===== config.mk =====
export PLATFORM = ihp-sg13g2
export DESIGN_NAME = demux_frame_sequencer
export DESIGN_NICKNAME = d
export VERILOG_FILES = /design/src/rtl/demux_frame_sequencer.sv
export SDC_FILE = /design/constraint.sdc
export NUM_CORES = 1
export LEC_CHECK = 0
export BUFFER_PORTS_ARGS = -buffer_cell sg13g2_buf_2
export CELL_PAD_IN_SITES_DETAIL_PLACEMENT = 1
export CELL_PAD_IN_SITES_GLOBAL_PLACEMENT = 1
export CORE_MARGIN = 25
export CORE_UTILIZATION = 46
export CTS_CLUSTER_DIAMETER = 60
export DETAILED_ROUTE_END_ITERATION = 6
export GPL_TIMING_DRIVEN = 1
export PLACE_DENSITY = 0.82
export RECOVER_POWER = 25
export REMOVE_ABC_BUFFERS = 1
export SETUP_SLACK_MARGIN = 0.02
export SYNTH_ARGS = -nofsm -noshare
export SYNTH_HDL_FRONTEND = slang
export SYNTH_SLANG_ARGS = --single-unit

===== constraint.sdc =====
create_clock -name Clock_In -period 1.3 [get_ports Clock_In]
set_clock_uncertainty 0.2 [all_clocks]
set_input_delay 0 -clock Clock_In [delete_from_list [all_inputs] [get_ports Clock_In]]
set_output_delay 0 -clock Clock_In [all_outputs]
set_load 0.01 [all_outputs]

===== src/rtl/demux_frame_sequencer.sv =====
// Bit-serial frame receiver driving the 1:8 DEMUX: start bit, 3-bit address (MSB first),
// PAYLOAD_BITS payload bits steered out on Data/Enable, then a stop bit and an idle gap.
module demux_frame_sequencer #(
  parameter int PAYLOAD_BITS = 8,
  parameter int GAP_CYCLES   = 1
) (
  input  logic       Clock_In,
  input  logic       Reset_n_In,
  input  logic       Serial_In,
  input  logic       Serial_Valid_In,
  output logic       Busy_Out,
  output logic       Enable_Out,
  output logic       Data_Out,
  output logic [2:0] Select_Out,
  output logic       Frame_Done_Out,
  output logic       Error_Out,
  output logic [7:0] Frame_Count_Out,
  output logic [2:0] state_dbg
);

  localparam int PW = $clog2(PAYLOAD_BITS + 1);
  localparam logic [PW-1:0] PAY_LAST = PW'(PAYLOAD_BITS - 1);
  localparam logic [PW-1:0] PAY_ONE  = PW'(1);
  localparam logic [7:0]    GAP_LAST = 8'(GAP_CYCLES > 0 ? GAP_CYCLES - 1 : 0);

  typedef enum logic [2:0] {
    IDLE = 3'd0,
    ADDR = 3'd1,
    DATA = 3'd2,
    STOP = 3'd3,
    GAP  = 3'd4
  } state_t;

  state_t        state;
  logic [1:0]    addr_sr;
  logic [1:0]    addr_cnt;
  logic [PW-1:0] pay_cnt;
  logic [7:0]    gap_cnt;

  assign state_dbg = state;

  always_ff @(posedge Clock_In or negedge Reset_n_In) begin
    if (!Reset_n_In) begin
      state           <= IDLE;
      addr_sr         <= '0;
      addr_cnt        <= '0;
      pay_cnt         <= '0;
      gap_cnt         <= '0;
      Busy_Out        <= 1'b0;
      Enable_Out      <= 1'b0;
      Data_Out        <= 1'b0;
      Select_Out      <= '0;
      Frame_Done_Out  <= 1'b0;
      Error_Out       <= 1'b0;
      Frame_Count_Out <= '0;
    end else begin
      Frame_Done_Out <= 1'b0;
      Error_Out      <= 1'b0;
      case (state)
        IDLE: begin
          // Only a strobed 1 starts a frame; strobed zeros are line idle.
          if (Serial_Valid_In && Serial_In) begin
            state    <= ADDR;
            Busy_Out <= 1'b1;
            addr_cnt <= '0;
          end
        end
        ADDR: begin
          if (Serial_Valid_In) begin
            addr_sr  <= {addr_sr[0], Serial_In};
            addr_cnt <= addr_cnt + 2'd1;
            if (addr_cnt == 2'd2) begin
              Select_Out <= {addr_sr, Serial_In};
              pay_cnt    <= '0;
              state      <= DATA;
            end
          end
        end
        DATA: begin
          if (Serial_Valid_In) begin
            Data_Out   <= Serial_In;
            Enable_Out <= 1'b1;
            pay_cnt    <= pay_cnt + PAY_ONE;
            if (pay_cnt == PAY_LAST) state <= STOP;
          end
        end
        STOP: begin
          if (Serial_Valid_In) begin
            Enable_Out <= 1'b0;
            Data_Out   <= 1'b0;
            gap_cnt    <= '0;
            if (Serial_In) begin
              Frame_Done_Out  <= 1'b1;
              Frame_Count_Out <= Frame_Count_Out + 8'd1;
            end else begin
              Error_Out <= 1'b1;
            end
            if (GAP_CYCLES == 0) begin
              state    <= IDLE;
              Busy_Out <= 1'b0;
            end else begin
              state <= GAP;
            end
          end
        end
        GAP: begin
          // Strobes here are dropped; the gap is timed purely in clocks.
          gap_cnt <= gap_cnt + 8'd1;
          if (gap_cnt == GAP_LAST) begin
            state    <= IDLE;
            Busy_Out <= 1'b0;
          end
        end
        default: begin
          state    <= IDLE;
          Busy_Out <= 1'b0;
        end
      endcase
    end
  end

endmodule


# [Word-level counts from Yosys, hierarchy flattened]
# Index checks and enable logic that the tools add are counted.
[classes] n_shift=0 n_reduce_logical=17 div=0 muxes=31 n_lt_le_gt_ge=0 n_eq_ne=13 n_addsub=4 bitwise=1 mul=0
[op_table] cell="3-bit 2-to-1 mux" count=7
[op_table] cell="8-bit by 1-bit adder with 8-bit output, second input constant" count=2
[op_table] cell="8-bit one-hot mux with 2 select lines" count=1
[op_table] cell="3-bit one-hot mux with 5 select lines" count=1
[op_table] cell="3-bit AND reduction" count=5
[op_table] cell="2-bit inequality test, second input constant" count=7
[op_table] cell="4-bit 2-to-1 mux" count=3
[op_table] cell="1-bit 2-to-1 mux" count=11
[op_table] cell="8-bit zero test" count=1
[op_table] cell="8-bit 2-to-1 mux" count=1
[op_table] cell="4-bit one-hot mux with 2 select lines" count=1
[op_table] cell="2-bit nonzero test" count=4
[op_table] cell="7-bit AND reduction" count=1
[op_table] cell="3-bit by 2-bit == test with 1-bit output, second input constant" count=2
[op_table] cell="4-bit by 1-bit adder with 4-bit output, second input constant" count=1
[op_table] cell="4-bit by 3-bit == test with 1-bit output, second input constant" count=1
[op_table] cell="2-bit 2-to-1 mux" count=2
[op_table] cell="1-bit one-hot mux with 2 select lines" count=2
[op_table] cell="2-bit one-hot mux with 2 select lines" count=1
[op_table] cell="2-bit AND reduction" count=2
[op_table] cell="4-bit AND reduction" count=1
[op_table] cell="3-bit by 1-bit == test with 1-bit output, second input constant" count=1
[op_table] cell="3-bit == test, second input constant" count=1
[op_table] cell="3-bit zero test" count=1
[op_table] cell="other kinds (6)" count=6
[totals] elab_cells=78 latchBits=0 memories=0 ram_bits=0 rom_bits=0 in_bits=4 out_inout_bits=19 ff_bits=35

# [Depth between registers and ports, before layout]
# Gate-level depths: netlist of the first run.
[logic_depth] word_depth=4 ltp_mapped=6

# [Worst setup path before layout of the first run]
# No wires, ideal clock.
[synth_timing] kind="register -> register" startpoint="register state[2], in the netlist state_dbg[2]" endpoint="register Select_Out[0]" synth_period_minus_slack_ns=1.179 t_arrival_ns=0.857 n_path_buf=1 setup_slack_ns=0.121 stages_incl_launch_ff=6 cell_sequence="dfrbpq_1 buf_16 nor2b_2 nand3_1 nor2_2 mux2_1"
[synth_between] elab_chain_len=2
[synth_lines] element="from (decl)" line="34" source="state_t state;"
[synth_lines] element="from (signal assigned)" line="44" source="state <= IDLE;"
[synth_lines] element="from (signal assigned)" line="63" source="state <= ADDR;"
[synth_lines] element="from (signal assigned)" line="75" source="state <= DATA;"
[synth_lines] element="3-bit by 1-bit == test with 1-bit output" line="59" source="case (state)"
[synth_lines] element="3-bit AND reduction (no source line)"
[synth_lines] element="to (signal assigned)" line="73" source="Select_Out <= {addr_sr, Serial_In};"
[synth_lines] element="to (decl)" line="14" source="output logic [2:0] Select_Out,"
# No other way between the ends.
# A chain may end at the register's enable or synchronous reset.

# [Final worst setup path of the first run]
[layout_timing] startpoint="register gap_cnt[0]" endpoint="register gap_cnt[7]"
[layout_between] elab_chain_len=2
[layout_lines] element="from (decl)" line="38" source="logic [7:0] gap_cnt;"
[layout_lines] element="from (signal assigned)" line="108" source="gap_cnt <= gap_cnt + 8'd1;"
[layout_lines] element="8-bit by 1-bit adder with 8-bit output" line="108"
[layout_lines] element="8-bit one-hot mux with 2 select lines" line="59"
# No other way between the ends.

==> impl_metrics.json, run 1 <==
{
  "status": "finished, final reports clean",
  "reg2reg_depth": 4,
  "hp-start": "Frame_Count_Out[7]",
  "finalSetupTns_ns": 0,
  "relSlewSlack": 0.8988,
  "postRouteAntennaNets": 0,
  "finalPower_mw": 3.520,
  "pwr-share-clk": 0.149,
  "areaGrowthSynthToFinish_pct": 15.63,
  "ys_types": 32,
  "grt_pass1_vias": 1411,
  "timing.rr.end": "gap_cnt[7]",
  "io_pins": 23,
  "dp_slack_ns": 0.04348,
  "p_sw_uw": 926.5,
  "coreArea_mm2": 0.006439,
  "p_leak_nw": 176.2,
  "num_rows": 21,
  "grt_max_degree": 9,
  "worst_setup_path_end_kind": "flop",
  "diodes": 0,
  "clkSlewWorstSetupHoldPaths_ns": 0.04,
  "ys_ff_latch": 35,
  "grt_pass1_wl_um": 9597,
  "drv_fanout": 0,
  "setup_viol": 0,
  "design_area_mm2": 0.003556,
  "fmax_ghz": 0.8256,
  "tapCellCount": 0,
  "min_to": "Frame_Count_Out[7]",
  "via_per_inst": 6.396,
  "setup_ws_ns": 0.08870,
  "portBuffers": 22,
  "synth_top_cell_by_area": "dfrbpq_1",
  "drc_errors": 0,
  "cts_max_level": 3,
  "clock_latency_ns": 0.22,
  "cp.arrival_ns": 1.11,
  "cts_tree": "built",
  "wire_per_inst_um": 27.84,
  "drive_above_1_share": 0.1712,
  "die_h_um": 131.8,
  "slew_viol_final": 0,
  "required_ns": 1.20,
  "cts.sinks": 35,
  "p_seq_frac": 0.616,
  "drv_cap": 0,
  "p_comb_frac": 0.234,
  "synthCells": 167,
  "gp_congestion": 0.5051,
  "drt-pass1-iter-count": 4,
  "netlist_area_mm2": 0.003075,
  "dp_hpwl_um": 4688,
  "yosys-top-cells-count": "35 x dfrbpq_1, 11 x a21oi_1, 11 x nand2_1, 11 x o21ai_1, 10 x inv_1",
  "layoutNonFillerInstCount": 222,
  "hold_violations": 0,
  "worstSetupPathType": "reg2reg",
  "p_int_mw": 2.593,
  "irDropWorstVdd_v": 0.005693,
  "grt_antenna_before_repair": 0,
  "synth_warnings": 1,
  "worst_slew_pin_slew_ns": 0.2536,
  "ff2ff_setup_slack_ns": 0.09,
  "synth_top_cell_area_share": 0.5576,
  "synth_top_flop_cell": "dfrbpq_1",
  "dieWidth_um": 131.8,
  "whs_path_depth": 1,
  "yosysSeqAreaShare": 0.5576,
  "period_share": 0.9318,
  "nets": 223,
  "cts_root_buf": "buf_4",
  "worstHoldPathType": "reg2reg",
  "worstPathMaxFanout": 7,
  "synth.most_common_cell": "dfrbpq_1",
  "yosys-top-cells-area": "dfrbpq_1 56%, xnor2_1 3.3%, a21oi_1 3.2%",
  "clock_path_buffers": 2,
  "rsz0062_at_grt": "true",
  "dpl_cell_area_mm2": 0.003299,
  "cts_inserted_buffers": 9,
  "finalWirelength_um": 6181,
  "post_synth.cell_area_avg_um2": 18.42,
  "start_util": 0.4776,
  "period_needed_ns": 1.211,
  "start_kind": "flop",
  "power.density_mw_per_mm2": 989.8,
  "vias": 1420,
  "die_area_mm2": 0.01736,
  "grt-ovfl-total": 0,
  "drt_iter0_markers": 89,
  "dp_cells": 199,
  "regToRegStartpoint": "gap_cnt[0]",
  "track_usage": 0.04966,
  "switching_share": 0.2632
}
worst max-delay path by stage:
stage	start	end
3_5_place_dp	state_dbg[2]	Frame_Count_Out[7]
3_3_place_gp	state_dbg[2]	Frame_Count_Out[7]
2_1_floorplan	state_dbg[0]	Frame_Count_Out[7]
5_1_grt	state_dbg[2]	gap_cnt[1]
6_report	gap_cnt[0]	gap_cnt[7]
4_1_cts	state_dbg[2]	Frame_Count_Out[7]
final cells by class:
cell class,instances,area (um^2)
clock buffer,9,130.6
multi-input combinational,117,1230
sequential,35,1722
inverter,10,54.43
clock inverter,5,27.22
timing repair buffer,46,391.9
fill,429,2883
routing by layer:
| layer | routed length, um | track usage | part of all wire | vias up |
|---|---|---|---|---|
| Metal5 | 0 | 0 | 0 | - |
| Metal4 | 100 | 0.001315 | 0.016 | 0 |
| Metal3 | 2482 | 0.06610 | 0.40 | 33 |
| Metal2 | 3599 | 0.1402 | 0.58 | 672 |
| Metal1 | - | - | - | 715 |
power groups by stage:
stage / sequential [mW] / clock, mW / combinational [mW]
3_3_place_gp: 2.14 / 0 / 0.766
3_5_place_dp: 2.18 / 0 / 0.815
4_1_cts: 2.16 / 0.537 / 0.823
5_1_grt: 2.21 / 0.582 / 0.924
2_1_floorplan: 2.17 / 0 / 0.444
6_report: 2.17 / 0.526 / 0.825
sequential cells by signal, summed over array words and instances (netlist names):
signal	cells
Frame_Count_Out	8
Select_Out	3
Error_Out	1
gap_cnt	8
Data_Out	1
Enable_Out	1
Frame_Done_Out	1
Busy_Out	1
addr_cnt	2
state_dbg	3
addr_sr	2
pay_cnt	4
repair_timing:
item | in CTS | in global routing
hold buffers | 3 | 0
setup buffers | 0 | 6
resized for setup | 0 | 9
endpoints found under the hold margin | 34 | 0
endpoints found under the setup margin | 0 | 15
cells by family after synthesis:
| family | Yosys count | synth area share |
|---|---|---|
| simple gates | 69 | 0.2100 |
| mux | 6 | 0.03658 |
| flops | 35 | 0.5576 |
| xor+xnor | 10 | 0.04720 |
| compound gates | 32 | 0.1032 |
| buf+inv | 15 | 0.04543 |
critical path, cell delays in order, from the launching register on:
cell and delay [ns]:
dfrbpq_2 0.23, and4_2 0.23, and2_2 0.14, nand4_1 0.14, mux2_1 0.16
per-stage QoR:
stage                     hold WS [ns]    util
after CTS                      0.09263  0.5444
after detailed placement      -0.02674  0.5123
final                          0.08254  0.5523
after global routing           0.09719  0.5523
after global placement        -0.03676  0.5123
after floorplan                -0.1472       -
placed cells by master, fill, tap and decap left out, drive strengths merged:
cell type and count:
a21o 5, a21oi 11, a22oi 5, and2 7
and3 2, and4 2, buf 52, dfrbpq 35
dlygate4sd3 3, inv 15, mux2 6, nand2 11
nand2b 5, nand3 7, nand3b 1, nand4 5
nor2 11, nor2b 7, nor3 8, nor4 2
o21ai 11, or2 1, xnor2 7, xor2 3
Power figures use the tool's default switching activity.
==> run 2: changes to the inputs <==
--- a/config.mk
+++ b/config.mk
@@ -6,7 +6,7 @@
 export NUM_CORES = 1
 export LEC_CHECK = 0
 export BUFFER_PORTS_ARGS = -buffer_cell sg13g2_buf_2
-export CELL_PAD_IN_SITES_DETAIL_PLACEMENT = 1
+export CELL_PAD_IN_SITES_DETAIL_PLACEMENT = 0
 export CELL_PAD_IN_SITES_GLOBAL_PLACEMENT = 1
 export CORE_MARGIN = 25
 export CORE_UTILIZATION = 46
==> run 2 against run 1 <==
Flip-flop and latch count did not move. First-iteration DRC count fell by 43%. Power fell by 2.2%.
==> impl_metrics.json, run 2 (synthesis gave the netlist of run 1 again) <==
{
  "grt-ovfl-total": 0,
  "io_pins": 23,
  "dieWidth_um": 131.8,
  "period_needed_ns": 1.209,
  "worst_setup_path_end_kind": "flop",
  "regToRegStartpoint": "gap_cnt[2]",
  "worst_slew_pin_slew_ns": 0.3181,
  "coreArea_mm2": 0.006439,
  "biggestRegsByFlops": "Frame_Count_Out (8), gap_cnt (8), pay_cnt (4)",
  "nets": 217,
  "wire_per_inst_um": 24.01,
  "drive_above_1_share": 0.1574,
  "route.metal4.wl_um": 54,
  "cts_inserted_buffers": 9,
  "irDropWorstVdd_v": 0.005075,
  "grt_antenna_before_repair": 0,
  "gp_congestion": 0.5051,
  "areaGrowthSynthToFinish_pct": 13.75,
  "cts_root_buf": "buf_4",
  "diodes": 0,
  "worstSetupPathType": "reg2reg",
  "dp_hpwl_um": 4135,
  "postRouteAntennaNets": 0,
  "num_rows": 21,
  "finalWirelength_um": 5186,
  "hp-start": "Frame_Count_Out[7]",
  "p_leak_nw": 196.5,
  "slew_viol_final": 0,
  "clock_path_buffers": 2,
  "drt_iter0_markers": 51,
  "drv_cap": 0,
  "hold_violations": 0,
  "tapCellCount": 0,
  "route.metal3.wl_um": 2215,
  "cts_tree": "built",
  "layoutNonFillerInstCount": 216,
  "cts.sinks": 35,
  "relSlewSlack": 0.8731,
  "final_cell_mix": "33 x dfrbpq_1, 24 x buf_1, 15 x inv_1",
  "period_share": 0.9300,
  "track_usage": 0.04316,
  "drv_fanout": 0,
  "cts_max_level": 3,
  "final_common_cell": "dfrbpq_1",
  "setup_viol": 0,
  "finalPower_mw": 3.444,
  "seq_area_mm2": 0.001718,
  "start_util": 0.4776,
  "finalSetupTns_ns": 0,
  "cts_setup_buffers": 0,
  "dp_cells": 199,
  "drt-pass1-iter-count": 4,
  "status": "finished, final reports clean",
  "die_area_mm2": 0.01736,
  "grt_pass1_wl_um": 8373,
  "portBuffers": 22,
  "fmax_ghz": 0.8271,
  "critical_path.startpoint": "gap_cnt[2]",
  "n_fill_cell": 377,
  "clkSlewWorstSetupHoldPaths_ns": 0.04,
  "grt_pass1_vias": 1355,
  "worstPathMaxFanout": 5,
  "via_per_inst": 5.968,
  "vias": 1289,
  "wl_metal2_um": 2916,
  "grt_max_degree": 9,
  "drc_errors": 0,
  "power.density_mw_per_mm2": 984.5,
  "multi_input_area_mm2": 0.001227,
  "start_kind": "flop",
  "cp.arrival_ns": 1.11,
  "worstHoldPathType": "reg2reg",
  "rsz0062_at_grt": "true",
  "required_ns": 1.20,
  "die_h_um": 131.8,
  "clock_latency_ns": 0.22
}
run 2: cell count changes in the layout (fill, tap and decap cells not counted), sizes merged:
cell,delta
buf,-6
run 2: path summary, 6_finish.rpt:
kind	to	slack, ns	cells after the start
setup / recovery	gap_cnt[7]	0.09	4
hold / removal	Frame_Count_Out[7]	0.08	1
setup reg to reg	gap_cnt[7]	0.09	4
hold reg to reg	Frame_Count_Out[7]	0.08	1
max in group asynchronous	gap_cnt[7]	0.39	3
min in group asynchronous	pay_cnt[1]	0.37	3
run 2: layout make-up:
type / count / area share
Timing Repair Buffer: 40 / 0.09751
Clock buffer: 9 / 0.03734
Multi-Input combinational cell: 117 / 0.3506
Clock inverter: 5 / 0.007780
Sequential cell: 35 / 0.4912
Inverter: 10 / 0.01556
run 2: layer usage:
layer	vias to the layer above	GRT usage	part of all wire
Metal2	574	0.1113	0.56
Metal1	703	-	-
Metal4	0	0	0.010
Metal5	-	0	0
Metal3	12	0.06650	0.43
run 2: worst max-delay path: stages (launching register included):
cell and delay [ns]:
dfrbpq_1 0.23, and4_2 0.24, and2_2 0.14, nand4_1 0.13, mux2_1 0.16
run 2: stage by stage:
step	instance area [um^2]	setup WS (ns)	hold slack (ns)	utilization
floorplan	2990	0.1027	-0.1472	-
global placement	3299	0.1041	-0.03676	0.5123
detailed placement	3299	0.06690	-0.02712	0.5123
CTS	3505	0.04776	0.08645	0.5444
global route	3498	0.0001490	0.08816	0.5433
finish	3498	0.09096	0.07845	0.5433
run 2: where the power goes:
part | total, mW | internal (mW) | switching [mW]
logic | 0.780 | 0.372 | 0.408
registers | 2.15 | 1.95 | 0.209
clock network | 0.510 | 0.265 | 0.245
total | 3.44 | 2.58 | 0.862
run 2: what timing repair did:
action / in CTS / in global routing
hold buffers: 3 / 0
endpoints found under the hold margin: 35 / 0
setup endpoints to repair: 0 / 9
resized for setup: 0 / 6
==> run 3: changes to the inputs <==
--- a/config.mk
+++ b/config.mk
@@ -5,15 +5,16 @@
 export SDC_FILE = /design/constraint.sdc
 export NUM_CORES = 1
 export LEC_CHECK = 0
+export ABC_AREA = 1
 export BUFFER_PORTS_ARGS = -buffer_cell sg13g2_buf_2
 export CELL_PAD_IN_SITES_DETAIL_PLACEMENT = 0
 export CELL_PAD_IN_SITES_GLOBAL_PLACEMENT = 1
 export CORE_MARGIN = 25
-export CORE_UTILIZATION = 46
+export CORE_UTILIZATION = 45
 export CTS_CLUSTER_DIAMETER = 60
 export DETAILED_ROUTE_END_ITERATION = 6
 export GPL_TIMING_DRIVEN = 1
-export PLACE_DENSITY = 0.82
+export PLACE_DENSITY = 0.83
 export RECOVER_POWER = 25
 export REMOVE_ABC_BUFFERS = 1
 export SETUP_SLACK_MARGIN = 0.02
==> run 3 against run 2 <==
Register-to-register slack lost 0.03 ns. Sequential share of layout area shrank 0.38 points. Die area shrank 0.90%. Combinational power up 9.6%. Wire length shrank 1.6%. Global-route usage is 0.27 points lower. Clock power increased by 3%. Count of clock-buffer cells in the layout did not move. Flip-flop and latch count unchanged. Critical path depth is 2 higher.
==> impl_metrics.json, run 3 <==
{
  "die_area_mm2": 0.01721,
  "worstHoldPathType": "reg2reg",
  "worst_setup_path_end_kind": "flop",
  "track_usage": 0.04045,
  "n_fill_cell": 379,
  "fin_util": 0.5513,
  "grt_antenna_before_repair": 0,
  "yosys-top-cells-count": "39 x nand2_1, 35 x dfrbpq_1, 27 x inv_1, 19 x nor2_1, 13 x o21ai_1",
  "vias": 1330,
  "fmax_ghz": 0.8070,
  "setup_viol": 0,
  "gp_congestion": 0.4925,
  "num_rows": 21,
  "clock_path_buffers": 2,
  "top_layer": "Metal4",
  "wire_per_inst_um": 21.08,
  "route.metal3.wl_um": 1889,
  "cts_tree": "built",
  "dieWidth_um": 131.2,
  "grt-ovfl-total": 0,
  "netlist_area_mm2": 0.002965,
  "synth_top_flop_cell": "dfrbpq_1",
  "final_cell_mix": "37 x nand2_1, 32 x dfrbpq_1, 31 x buf_1",
  "worstPathMaxFanout": 4,
  "clkSlewWorstSetupHoldPaths_ns": 0.04,
  "drv_cap": 0,
  "finalSetupTns_ns": 0,
  "irDropWorstVdd_v": 0.007458,
  "regToRegStartpoint": "state_dbg[2]",
  "p_leak_nw": 192.3,
  "portBuffers": 22,
  "biggestRegsByFlops": "Frame_Count_Out (8), gap_cnt (8), pay_cnt (4)",
  "grt_pass1_wl_um": 7934,
  "drc_errors": 0,
  "slew_viol_final": 0,
  "drt-pass1-iter-count": 4,
  "io_pins": 23,
  "min_to": "Frame_Count_Out[7]",
  "wl_metal2_um": 3161,
  "cts_root_buf": "buf_4",
  "ff2ff_setup_slack_ns": 0.06,
  "tapCellCount": 0,
  "postRouteAntennaNets": 0,
  "period_share": 0.9532,
  "start_kind": "flop",
  "post_synth.cell_area_avg_um2": 16.03,
  "reg2reg_depth": 6,
  "layoutNonFillerInstCount": 242,
  "hp-start": "Frame_Count_Out[7]",
  "coreArea_mm2": 0.006401,
  "synth_top_cell_by_area": "dfrbpq_1",
  "clock_latency_ns": 0.22,
  "synth_warnings": 1,
  "start_util": 0.4632,
  "drv_fanout": 0,
  "yosys-top-cells-area": "dfrbpq_1 58%, nand2_1 9.5%, inv_1 5.0%",
  "dp_cells": 222,
  "hold_violations": 0,
  "diodes": 0,
  "die_h_um": 131.2,
  "cts.sinks": 35,
  "synth.most_common_cell": "nand2_1",
  "worstSetupPathType": "reg2reg",
  "drive_above_1_share": 0.1653,
  "cp.arrival_ns": 1.13,
  "cts_max_level": 3,
  "dp_hpwl_um": 3814,
  "areaGrowthSynthToFinish_pct": 19.03,
  "yosysSeqAreaShare": 0.5783,
  "grt_pass1_vias": 1301,
  "via_per_inst": 5.496,
  "final_common_cell": "nand2_1",
  "finalWirelength_um": 5102,
  "whs_path_depth": 1,
  "grt_max_degree": 9,
  "timing.rr.end": "Frame_Count_Out[7]",
  "period_needed_ns": 1.239,
  "required_ns": 1.19,
  "power.density_mw_per_mm2": 975.7,
  "route.metal4.wl_um": 51,
  "relSlewSlack": 0.9106,
  "status": "finished, final reports clean",
  "drt_iter0_markers": 52,
  "worst_slew_pin_slew_ns": 0.2242,
  "ys_ff_latch": 35,
  "synthCells": 185,
  "rsz0062_at_grt": "true",
  "cts_inserted_buffers": 9,
  "synth_top_cell_area_share": 0.5783,
  "ys_types": 23,
  "nets": 243
}
run 3: cell type report:
cell class              instances  area, um^2  share of cell area
clock buffers                   9       130.6             0.03702
clock inverters                 5       27.22            0.007712
inverters                      28       161.5             0.04576
multi-input cells             122        1134              0.3213
flip-flops and latches         35        1720              0.4874
repair buffers                 43       355.6              0.1008
run 3: how the worst max path moves through the flow:
stage	startpoint	endpoint	slack (ns)	depth (start not counted)
after floorplan	state_dbg[1]	Frame_Count_Out[7]	0.12	5
after global placement	state_dbg[1]	Frame_Count_Out[7]	0.08	5
after detailed placement	state_dbg[2]	Frame_Count_Out[7]	0.03	6
after CTS	state_dbg[2]	Frame_Count_Out[7]	0.04	6
after global routing	state_dbg[2]	Frame_Count_Out[7]	-0.02	6
final	state_dbg[2]	Frame_Count_Out[7]	0.06	6
run 3: repair_timing:
action                     4_1_cts  5_1_grt
hold endpoints to repair        27        0
hold buffers                     3        0
gates resized for setup          3       14
setup endpoints to repair        3       12
setup buffers                    2        1
pin swaps                        3        5
run 3: layer usage:
metal,vias up,GRT usage
Metal1,730,-
Metal2,588,0.1118
Metal3,12,0.05656
Metal4,0,0
Metal5,-,0
run 3: through the flow:
step / instance area [um^2] / total power, mW / worst slack, ns / hold slack (ns)
floorplan: 2965 / 2.569 / 0.1158 / -0.1441
global placement: 3273 / 2.867 / 0.07764 / -0.03841
detailed placement: 3273 / 2.896 / 0.02657 / -0.03089
CTS: 3500 / 3.443 / 0.03534 / 0.08857
global route: 3529 / 3.643 / -0.02164 / 0.09473
finish: 3529 / 3.443 / 0.06087 / 0.07645
run 3: where the power goes:
part           internal [mW]  total, mW  switching (mW)
clock network          0.265      0.523           0.258
logic                  0.348      0.855           0.507
registers               1.92       2.07           0.149
run 3: cells by family (layout without fill, tap and decap cells):
logic type / Yosys count / count (layout) / share of synthesized area
buffers and inverters: 28 / 85 / 0.05324
muxes: 1 / 1 / 0.006120
DFF: 35 / 35 / 0.5783
and+or+nand+nor: 90 / 90 / 0.2528
AOI/OAI and AO/OA: 24 / 24 / 0.07526
xor gates and xnor gates: 7 / 7 / 0.03427
run 3: worst max-delay path, stage by stage, from the launching register on:
cell	delay, ns
dfrbpq_2	0.22
inv_4	0.03
nand3_1	0.15
nor2_2	0.14
nand4_1	0.18
nor2b_2	0.08
xor2_1	0.11
